<file path="src/rtl/m_dmux8way16_buf.sv">
`default_nettype none
// ============================================================================
// Module   : m_dmux8way16_buf
// Purpose  : Registered 1-to-8 demultiplexer for 16-bit words. One upstream
//            producer writes a word into a one-entry holding register for
//            the channel named by i_sel. Each of the eight consumers drains
//            its own channel independently under a valid/ready handshake.
//
// Ports    : i_clk            system clock, rising edge
//            i_rst_n          synchronous active-low reset
//            i_in[15:0]       upstream data word
//            i_sel[2:0]       destination channel (0 -> o_a ... 7 -> o_h)
//            i_valid          upstream word/select valid
//            o_ready          upstream word accepted this cycle when valid
//            o_a..o_h[15:0]   channel data (register outputs)
//            o_valid[7:0]     per-channel valid, bit k = channel k
//            i_ready[7:0]     per-channel consumer ready, bit k = channel k
//
// Config   : DMUX8WAY16_ZERO_IDLE_EN - when defined, each channel data output
//            reads 16'h0000 while its o_valid bit is low. When undefined the
//            data register is shown directly and keeps the last accepted word.
//
// Revision : 1.0 - initial release
// ============================================================================

module m_dmux8way16_buf (
    input  logic        i_clk,
    input  logic        i_rst_n,
    input  logic [15:0] i_in,
    input  logic [2:0]  i_sel,
    input  logic        i_valid,
    output logic        o_ready,
    output logic [15:0] o_a,
    output logic [15:0] o_b,
    output logic [15:0] o_c,
    output logic [15:0] o_d,
    output logic [15:0] o_e,
    output logic [15:0] o_f,
    output logic [15:0] o_g,
    output logic [15:0] o_h,
    output logic [7:0]  o_valid,
    input  logic [7:0]  i_ready
);

    localparam int c_WIDTH = 16;
    localparam int c_CHANS = 8;

    logic [c_CHANS-1:0] r_full;
    logic [c_WIDTH-1:0] r_data [c_CHANS];
    logic [c_WIDTH-1:0] w_dout [c_CHANS];
    logic               w_accept;

    // A full channel whose consumer is ready this cycle frees its slot at the
    // same edge, so the producer may overwrite it without a bubble. Reset
    // forces ready high so the upstream never sees a stall while the holding
    // registers are being cleared.
    assign o_ready  = !i_rst_n || !r_full[i_sel] || i_ready[i_sel];
    assign w_accept = i_valid && o_ready;

    generate
        for (genvar k = 0; k < c_CHANS; k++) begin : g_chan
            always_ff @(posedge i_clk) begin
                if (!i_rst_n) begin
                    r_full[k] <= 1'b0;
                    r_data[k] <= '0;
                end else if (w_accept && (i_sel == 3'(k))) begin
                    // Accept wins over a simultaneous drain: new word, still full.
                    r_full[k] <= 1'b1;
                    r_data[k] <= i_in;
                end else if (r_full[k] && i_ready[k]) begin
                    r_full[k] <= 1'b0;
                end
            end

`ifdef DMUX8WAY16_ZERO_IDLE_EN
            assign w_dout[k] = r_full[k] ? r_data[k] : '0;
`else
            assign w_dout[k] = r_data[k];
`endif
        end
    endgenerate

    assign o_valid = r_full;
    assign o_a     = w_dout[0];
    assign o_b     = w_dout[1];
    assign o_c     = w_dout[2];
    assign o_d     = w_dout[3];
    assign o_e     = w_dout[4];
    assign o_f     = w_dout[5];
    assign o_g     = w_dout[6];
    assign o_h     = w_dout[7];

endmodule

`default_nettype wire

</file>
<file path="config.mk">
export PLATFORM = asap7
export DESIGN_NAME = m_dmux8way16_buf
export DESIGN_NICKNAME = d
export VERILOG_FILES = /design/src/rtl/m_dmux8way16_buf.sv
export SDC_FILE = /design/constraint.sdc
export NUM_CORES = 1
export LEC_CHECK = 0
export BUFFER_PORTS_ARGS = -buffer_cell BUFx2_ASAP7_75t_R
export CORE_ASPECT_RATIO = 1.5
export CORE_MARGIN = 1.2
export CORE_UTILIZATION = 35
export CORNER = BC
export DETAILED_ROUTE_END_ITERATION = 8
export PLACE_DENSITY = 0.59
export SETUP_SLACK_MARGIN = 10.0
export SLEW_MARGIN = 10
export SYNTH_ARGS = -nofsm -noshare
export SYNTH_HDL_FRONTEND = slang
export SYNTH_SLANG_ARGS = --single-unit
</file>
<file path="constraint.sdc">
# times in ps, capacitances in fF
create_clock -name i_clk -period 610 [get_ports i_clk]
set_input_delay 152.5 -clock i_clk [delete_from_list [all_inputs] [get_ports i_clk]]
set_output_delay 152.5 -clock i_clk [all_outputs]
set_load 5 [all_outputs]
</file>
==> impl_metrics.env, run 1 <==
export IMPL_crit_path_end_kind="output pin"
export IMPL_clockRootBuffer="BUFx4"
export IMPL_synthFlopType="DFFHQNx1"
export IMPL_dp_cells=766
export IMPL_drt_wl_total_um=1960
export IMPL_vias=5646
export IMPL_critPathSlowestCell="OA21x2"
export IMPL_worstSetupPathType="in -> out"
export IMPL_first_iter_violations=186
export IMPL_grt_max_degree=79
export IMPL_crit_path_max_fanout=16
export IMPL_vias_per_cell=7.08
export IMPL_r2r_slack_ps=392
export IMPL_hold_path_class="reg -> reg"
export IMPL_drive_gt1_frac=0.393
export IMPL_hold_depth=2
export IMPL_crit_top_cell="BUFx2"
export IMPL_fin_crit_sh=0.767
export IMPL_reg2regPathDepth=5
export IMPL_yosys_area_top_type="DFFHQNx1"
export IMPL_detail_route_antenna_nets=0
export IMPL_cp_required_ps=458
export IMPL_place_ws_ps=143
export IMPL_overflow=0
export IMPL_status="completed"
export IMPL_final_area_um2=93.3
export IMPL_maxSlewViolCount=0
export IMPL_finalHoldViolations=0
export IMPL_dpl_cell_area_um2=85.5
export IMPL_holdBufCountCts=0
export IMPL_wire_per_inst_um=2.45
export IMPL_cp_top_family="compound AO/OA/AOI/OAI gates"
export IMPL_synthCells=508
export IMPL_path_clk_slew_ps=12
export IMPL_ys_async_sr_fraction=0
export IMPL_cts_tree="done"
export IMPL_ys_warn_count=1
export IMPL_cap_violations=0
export IMPL_finalSetupViolCount=0
export IMPL_die_w_um=14.2
export IMPL_cp_start_kind="primary input"
export IMPL_grt_usage=0.0819
export IMPL_firstDrtPassIters=4
export IMPL_clock_path_buffers=2
export IMPL_port_buffers=166
export IMPL_finalWorstSetupSlack_ps=142
export IMPL_core_area_um2=202
export IMPL_r2r_end="r_data[0][23]"
export IMPL_fp_dieH_um=20.1
export IMPL_grt_pass1_vias=5099
export IMPL_p_per_area_nw_per_um2=9850
export IMPL_syn_nets=538
export IMPL_final_cell_mix="BUFx2 (166), INVx1 (141), DFFHQNx1 (136)"
export IMPL_fmax_ghz=2.14
export IMPL_rr_startpoint="o_valid[3]"
export IMPL_place_gp_congestion=0.531
export IMPL_hp_start="r_data[0][28]"
export IMPL_nNetsFinal=687
export IMPL_ioPinCount=167
export IMPL_fill_cells=1006
export IMPL_syn_avg_cell_area_um2=0.144
export IMPL_syn_to_final_growth_pct=28.0
export IMPL_tightest_slew_ps=178
export IMPL_cp_num_buf_inv=2
export IMPL_ctsHtreeMaxLevel=4
export IMPL_clkSinkCount=136
export IMPL_vdd_drop_max_mv=3.10
export IMPL_synth_seq_area_share=0.544
export IMPL_hpwlAfterDp_um=1420
export IMPL_syn_area_um2=72.9
export IMPL_finalSetupTns_ps=0
export IMPL_insertion_delay_ps=63
export IMPL_critical_path_max_stage_delay_ps=27
export IMPL_initial_core_util=0.360
export IMPL_synth_top_area_frac=0.544
export IMPL_fin_worst_skew_ps=4.54
export IMPL_fin_crit_ps=468
export IMPL_slew_headroom=0.442
export IMPL_rsz0062_at_grt="no"
export IMPL_instances_no_fill=798
export IMPL_p_leak_nw=59.8
export IMPL_cts_buffers=17
export IMPL_final_common_cell="BUFx2"
export IMPL_ctsResizeCount=0
export IMPL_die_area_um2=285
export IMPL_crit_chain="BUFx2 > NAND2x1 > OA211x2 > OAI22x1 > OA21x2 > OR3x1 > BUFx2"
export IMPL_grt_pass1_wl_um=2840
export IMPL_ys_seq_elements=136
export IMPL_yosys_top_cells_area="DFFHQNx1 (54%), AO32x1 (15%), INVx1 (8.5%)"
export IMPL_rows=64
export IMPL_synthDistinctLibCells=25
export IMPL_drc_errors=0
export IMPL_diodes=0
export IMPL_post_cts_setup_buffer_count=0
export IMPL_critPathArrivalTime_ps=316
export IMPL_hold_path_end="r_data[0][28]"
-- worst register-to-register path: stages, from the launching register on --
cell and delay (ps):
DFFHQNx1 43, AND2x2 20, AO21x1 18, AO222x2 45
NAND3x1 51, AO32x1 30
-- cells by family after synthesis --
family	Yosys count	share of synthesized area
compound gates	147	0.243
buf+inv	179	0.131
flops	136	0.544
simple gates	46	0.0816
-- state kept, by name, summed over array words and instances (netlist names) --
| register | cells |
|---|---|
| o_valid | 8 |
| r_data | 128 |
-- where the power goes --
| part | internal [mW] | leakage, nW | switching (mW) |
|---|---|---|---|
| sequential | 0.347 | 22.4 | 0.00212 |
| combinational | 0.0196 | 29.7 | 0.0404 |
| clock | 0.360 | 7.73 | 0.150 |
| total | 0.726 | 59.8 | 0.193 |
-- per-layer routing --
| layer | global-route usage | vias up | wire length, um |
|---|---|---|---|
| M7 | 0 | - | 0 |
| M1 | - | 2103 | - |
| M6 | 0 | 0 | 0 |
| M2 | 0.151 | 3051 | 644 |
| M5 | 0.0336 | 0 | 93 |
| M4 | 0.0266 | 123 | 161 |
| M3 | 0.184 | 369 | 1060 |
-- layout make-up --
class | count | area, um2 | share of cell area
tap | 128 | 3.73 | 0.0400
sequential | 136 | 39.7 | 0.425
timing repair buffer | 167 | 12.2 | 0.131
clock buffer | 28 | 7.45 | 0.0798
multi-input combinational | 193 | 23.7 | 0.254
inverter | 142 | 6.23 | 0.0667
clock inverter | 4 | 0.408 | 0.00437
-- cells in the mapped netlist, types with 5 or more instances --
library cell / n
AND2x2: 9
AND3x1: 6
AND5x2: 8
AO21x1: 9
AO32x1: 92
AO32x2: 36
BUFx2: 26
BUFx6f: 5
DFFHQNx1: 136
INVx1: 141
NAND2x1: 8
NOR2x1: 8
-- per-stage QoR --
step	util	hold WS, ps	total power [mW]
6_report	0.461	46.3	0.919
2_1_floorplan	-	50.0	0.403
5_1_grt	0.461	47.2	0.936
3_5_place_dp	0.422	45.8	0.420
3_3_place_gp	0.422	45.5	0.420
4_1_cts	0.461	46.3	0.924
-- worst max path at each step --
stage,from,to,slack [ps],depth (start not counted)
3_5_place_dp,i_sel[1],o_ready,143,7
3_3_place_gp,i_sel[1],o_ready,146,7
5_1_grt,i_sel[0],o_ready,139,7
4_1_cts,i_sel[1],o_ready,144,7
2_1_floorplan,i_sel[0],o_ready,177,6
6_report,i_sel[1],o_ready,142,7
No activity file was read; power rests on OpenSTA's default activity.
==> inputs of run 2 (changes only) <==
--- a/config.mk
+++ b/config.mk
@@ -11,7 +11,7 @@
 export CORE_UTILIZATION = 35
 export CORNER = BC
 export DETAILED_ROUTE_END_ITERATION = 8
-export PLACE_DENSITY = 0.59
+export PLACE_DENSITY = 0.61
 export SETUP_SLACK_MARGIN = 10.0
 export SLEW_MARGIN = 10
 export SYNTH_ARGS = -nofsm -noshare
==> constraint.sdc (replaced) <==
# times in ps, capacitances in fF
create_clock -name i_clk -period 410 [get_ports i_clk]
set_input_delay 102.5 -clock i_clk [delete_from_list [all_inputs] [get_ports i_clk]]
set_output_delay 102.5 -clock i_clk [all_outputs]
set_load 5 [all_outputs]
==> impl_metrics.env, run 2 (synthesis results as in run 1) <==
export IMPL_critPathSlowestCell="INVx1"
export IMPL_cp_required_ps=308
export IMPL_finalSetupTns_ps=0
export IMPL_finalSetupViolCount=0
export IMPL_critPathArrivalTime_ps=241
export IMPL_worstSetupPathType="in -> out"
export IMPL_final_common_cell="BUFx2"
export IMPL_first_iter_violations=221
export IMPL_grt_usage=0.0845
export IMPL_vdd_drop_max_mv=3.94
export IMPL_grt_pass1_vias=5246
export IMPL_multiInputGateArea_um2=23.7
export IMPL_core_area_um2=202
export IMPL_path_clk_slew_ps=12
export IMPL_clockRootBuffer="BUFx4"
export IMPL_firstDrtPassIters=4
export IMPL_port_buffers=166
export IMPL_final_cell_mix="BUFx2 (167), INVx1 (141), DFFHQNx1 (136)"
export IMPL_place_gp_congestion=0.534
export IMPL_detail_route_antenna_nets=0
export IMPL_syn_to_final_growth_pct=25.1
export IMPL_fin_crit_sh=0.838
export IMPL_die_area_um2=285
export IMPL_cp_top_family="buffers and inverters"
export IMPL_maxSlewViolCount=0
export IMPL_largest_register_ffs=128
export IMPL_rsz0062_at_grt="no"
export IMPL_nNetsFinal=688
export IMPL_cap_violations=0
export IMPL_holdBufCountCts=0
export IMPL_crit_top_cell="BUFx2"
export IMPL_regArea_um2=39.7
export IMPL_hpwlAfterDp_um=1450
export IMPL_fin_crit_ps=344
export IMPL_crit_chain="BUFx2 > INVx1 > AND2x2 > AO22x1 > OR3x1 > BUFx2"
export IMPL_p_leak_nw=57.5
export IMPL_fill_cells=1040
export IMPL_cp_start_kind="primary input"
export IMPL_crit_path_end_kind="output pin"
export IMPL_regMostFlops="r_data"
export IMPL_wire_per_inst_um=2.48
export IMPL_hold_path_class="reg -> reg"
export IMPL_clock_path_buffers=2
export IMPL_fp_dieH_um=20.1
export IMPL_post_cts_setup_buffer_count=0
export IMPL_diodes=0
export IMPL_critical_path_max_stage_delay_ps=29
export IMPL_fin_worst_skew_ps=5.22
export IMPL_drc_errors=0
export IMPL_grt_pass1_wl_um=2920
export IMPL_status="completed"
export IMPL_cp_num_buf_inv=3
export IMPL_grt_max_degree=145
export IMPL_p_per_area_nw_per_um2=12800
export IMPL_vias_per_cell=7.21
export IMPL_overflow=0
export IMPL_cts_buffers=17
export IMPL_clkSinkCount=136
export IMPL_crit_path_max_fanout=11
export IMPL_vias=5760
export IMPL_final_area_um2=91.2
export IMPL_rows=64
export IMPL_dpl_cell_area_um2=85.6
export IMPL_drive_gt1_frac=0.393
export IMPL_initial_core_util=0.360
export IMPL_drt_wl_total_um=1980
export IMPL_tightest_slew_ps=194
export IMPL_die_w_um=14.2
export IMPL_cts_tree="done"
export IMPL_ioPinCount=167
export IMPL_ctsHtreeMaxLevel=4
export IMPL_slew_headroom=0.394
export IMPL_ctsResizeCount=0
export IMPL_finalHoldViolations=0
export IMPL_fmax_ghz=2.91
export IMPL_insertion_delay_ps=63
==> run 2: where the power goes <==
group	internal, mW	switching, mW	total (mW)
logic	0.0296	0.0609	0.0905
registers	0.516	0.00318	0.520
clock network	0.332	0.222	0.554
==> run 2: worst register-to-register path: stages, from the launching register on <==
cell and delay [ps]:
DFFHQNx1 45, AND2x2 21, AO21x1 17, AO222x2 46
NAND3x1 49, AO32x1 29
==> run 2: worst paths after layout <==
| path | cells past startpoint | slack (ps) | startpoint | to |
|---|---|---|---|---|
| worst max-delay path | 6 | 66 | i_sel[2] | o_ready |
| worst min register to register | 2 | 46 | r_data[0][5] | r_data[0][5] |
| worst max register to register | 5 | 192 | o_valid[2] | r_data[0][8] |
| worst min-delay path | 2 | 46 | r_data[0][5] | r_data[0][5] |
==> run 2: through the flow <==
| stage | total power, mW | std cells | setup slack [ps] | hold WS, ps | util |
|---|---|---|---|---|---|
| after floorplan | 0.599 | 508 | 76.7 | 50.0 | - |
| after global placement | 0.625 | 767 | 69.3 | 45.7 | 0.423 |
| after detailed placement | 0.626 | 767 | 67.5 | 45.8 | 0.423 |
| after CTS | 1.17 | 799 | 67.1 | 46.3 | 0.450 |
| after global routing | 1.19 | 799 | 63.1 | 46.8 | 0.450 |
| final | 1.16 | 799 | 66.3 | 46.1 | 0.450 |
==> run 2: final cells by class <==
cell class | instances | area share
Sequential cell | 136 | 0.435
Clock inverter | 11 | 0.0110
Timing Repair Buffer | 168 | 0.135
Inverter | 142 | 0.0683
Multi-Input combinational cell | 193 | 0.260
Clock buffer | 21 | 0.0499
Tap cell | 128 | 0.0409
==> run 2: layer usage <==
metal  wire length (um)  global-route usage  share of wire
M2                  615               0.157           0.31
M3                 1080               0.193           0.54
M4                  186              0.0253          0.094
M5                  101              0.0312          0.051
M6                    0                   0              0
M7                    0                   0              0
==> inputs of run 3 (changes only) <==
--- a/config.mk
+++ b/config.mk
@@ -11,7 +11,7 @@
 export CORE_UTILIZATION = 35
 export CORNER = BC
 export DETAILED_ROUTE_END_ITERATION = 8
-export PLACE_DENSITY = 0.61
+export PLACE_DENSITY = 0.59
 export SETUP_SLACK_MARGIN = 10.0
 export SLEW_MARGIN = 10
 export SYNTH_ARGS = -nofsm -noshare
==> constraint.sdc (replaced) <==
# times in ps, capacitances in fF
create_clock -name i_clk -period 320 [get_ports i_clk]
set_input_delay 80 -clock i_clk [delete_from_list [all_inputs] [get_ports i_clk]]
set_output_delay 80 -clock i_clk [all_outputs]
set_load 5 [all_outputs]
==> impl_metrics.env, run 3 (synthesis results as in run 1) <==
export IMPL_fin_crit_sh=0.930
export IMPL_largest_register_ffs=128
export IMPL_maxSlewViolCount=0
export IMPL_final_common_cell="BUFx2"
export IMPL_worstSetupPathType="in -> out"
export IMPL_fin_crit_ps=298
export IMPL_overflow=0
export IMPL_status="completed"
export IMPL_vias=5682
export IMPL_seqPwrFrac=0.416
export IMPL_vdd_drop_max_mv=5.65
export IMPL_power_total_mw=1.60
export IMPL_rows=64
export IMPL_dp_cells=769
export IMPL_insertion_delay_ps=62
export IMPL_vias_per_cell=7.09
export IMPL_nNetsFinal=690
export IMPL_fp_dieH_um=20.1
export IMPL_hold_path_class="in -> reg"
export IMPL_detail_route_antenna_nets=0
export IMPL_p_clk_frac=0.511
export IMPL_critPathArrivalTime_ps=218
export IMPL_clkSinkCount=136
export IMPL_firstDrtPassIters=4
export IMPL_grt_usage=0.0815
export IMPL_initial_core_util=0.360
export IMPL_hpwlAfterDp_um=1440
export IMPL_drt_wl_total_um=1950
export IMPL_cap_violations=0
export IMPL_rsz0062_at_grt="no"
export IMPL_ctsHtreeMaxLevel=4
export IMPL_die_area_um2=285
export IMPL_fin_worst_skew_ps=3.52
export IMPL_core_area_um2=202
export IMPL_fmax_ghz=3.36
export IMPL_wire_per_inst_um=2.43
export IMPL_syn_to_final_growth_pct=26.6
export IMPL_holdBufCountCts=0
export IMPL_finalSetupViolCount=0
export IMPL_finalWorstSetupSlack_ps=22.4
export IMPL_p_per_area_nw_per_um2=17300
export IMPL_diodes=0
export IMPL_cp_required_ps=240
export IMPL_cts_tree="done"
export IMPL_crit_path_end_kind="output pin"
export IMPL_port_buffers=166
export IMPL_place_gp_congestion=0.538
export IMPL_die_w_um=14.2
export IMPL_clockRootBuffer="BUFx4"
export IMPL_post_cts_setup_buffer_count=0
export IMPL_place_ws_ps=23.2
export IMPL_final_cell_mix="BUFx2 (167), INVx1 (141), DFFHQNx1 (136)"
export IMPL_tightest_slew_ps=132
export IMPL_drive_gt1_frac=0.395
export IMPL_p_leak_nw=58.6
export IMPL_finalHoldViolations=0
export IMPL_ioPinCount=167
export IMPL_cp_start_kind="primary input"
export IMPL_slew_headroom=0.586
export IMPL_instances_no_fill=801
export IMPL_ctsResizeCount=0
export IMPL_regMostFlops="r_data"
export IMPL_path_clk_slew_ps=12
export IMPL_crit_path_max_fanout=16
export IMPL_grt_max_degree=80
export IMPL_netSwitchingFraction=0.230
export IMPL_p_switching_uw=367
export IMPL_cts_buffers=17
export IMPL_first_iter_violations=145
export IMPL_grt_pass1_wl_um=2830
export IMPL_drc_errors=0
export IMPL_clock_path_buffers=2
export IMPL_p_comb_frac=0.073
export IMPL_grt_pass1_vias=5066
export IMPL_finalSetupTns_ps=0
export IMPL_intPower_mw=1.23
## run 3: cell type report
cell class,count,area (um2)
fill,1026,110
timing repair buffer,170,12.5
tap,128,3.73
sequential,136,39.7
clock buffer,25,5.77
inverter,142,6.23
multi-input combinational,193,23.7
clock inverter,7,0.729
## run 3: metal layers
layer | wire length, um | track usage
M5 | 111 | 0.0356
M3 | 1050 | 0.183
M6 | 0 | 0
M4 | 160 | 0.0266
M7 | 0 | 0
M2 | 629 | 0.148
## run 3: critical path, stage by stage
cell and delay, ps:
BUFx2 26, AND2x2 24, AO211x2 17, AO21x1 15
OA21x2 12, OR3x1 20, BUFx2 20
## run 3: per-stage QoR
step                       util  hold slack (ps)  cell area, um2
after CTS                 0.456             31.7            92.3
after floorplan               -             50.0            72.9
after global routing      0.456             33.7            92.3
final                     0.456             36.4            92.3
after global placement    0.424             45.4            85.8
after detailed placement  0.424             45.8            85.8
## run 3: power groups by stage
stage               Clock (mW)  Sequential (mW)  Combinational [mW]
floorplan                    0            0.685              0.0820
global placement             0            0.686               0.115
detailed placement           0            0.686               0.117
CTS                      0.824            0.666               0.117
global route             0.842            0.666               0.121
finish                   0.817            0.666               0.116
## run 3: worst paths after layout
kind         slack (ps)  cells after the start     startpoint            end
max                  22                      7       i_sel[1]        o_ready
min                  36                      3     i_ready[7]     o_valid[7]
max reg2reg         105                      5     o_valid[2]  r_data[0][30]
min reg2reg          46                      2  r_data[0][18]  r_data[0][18]
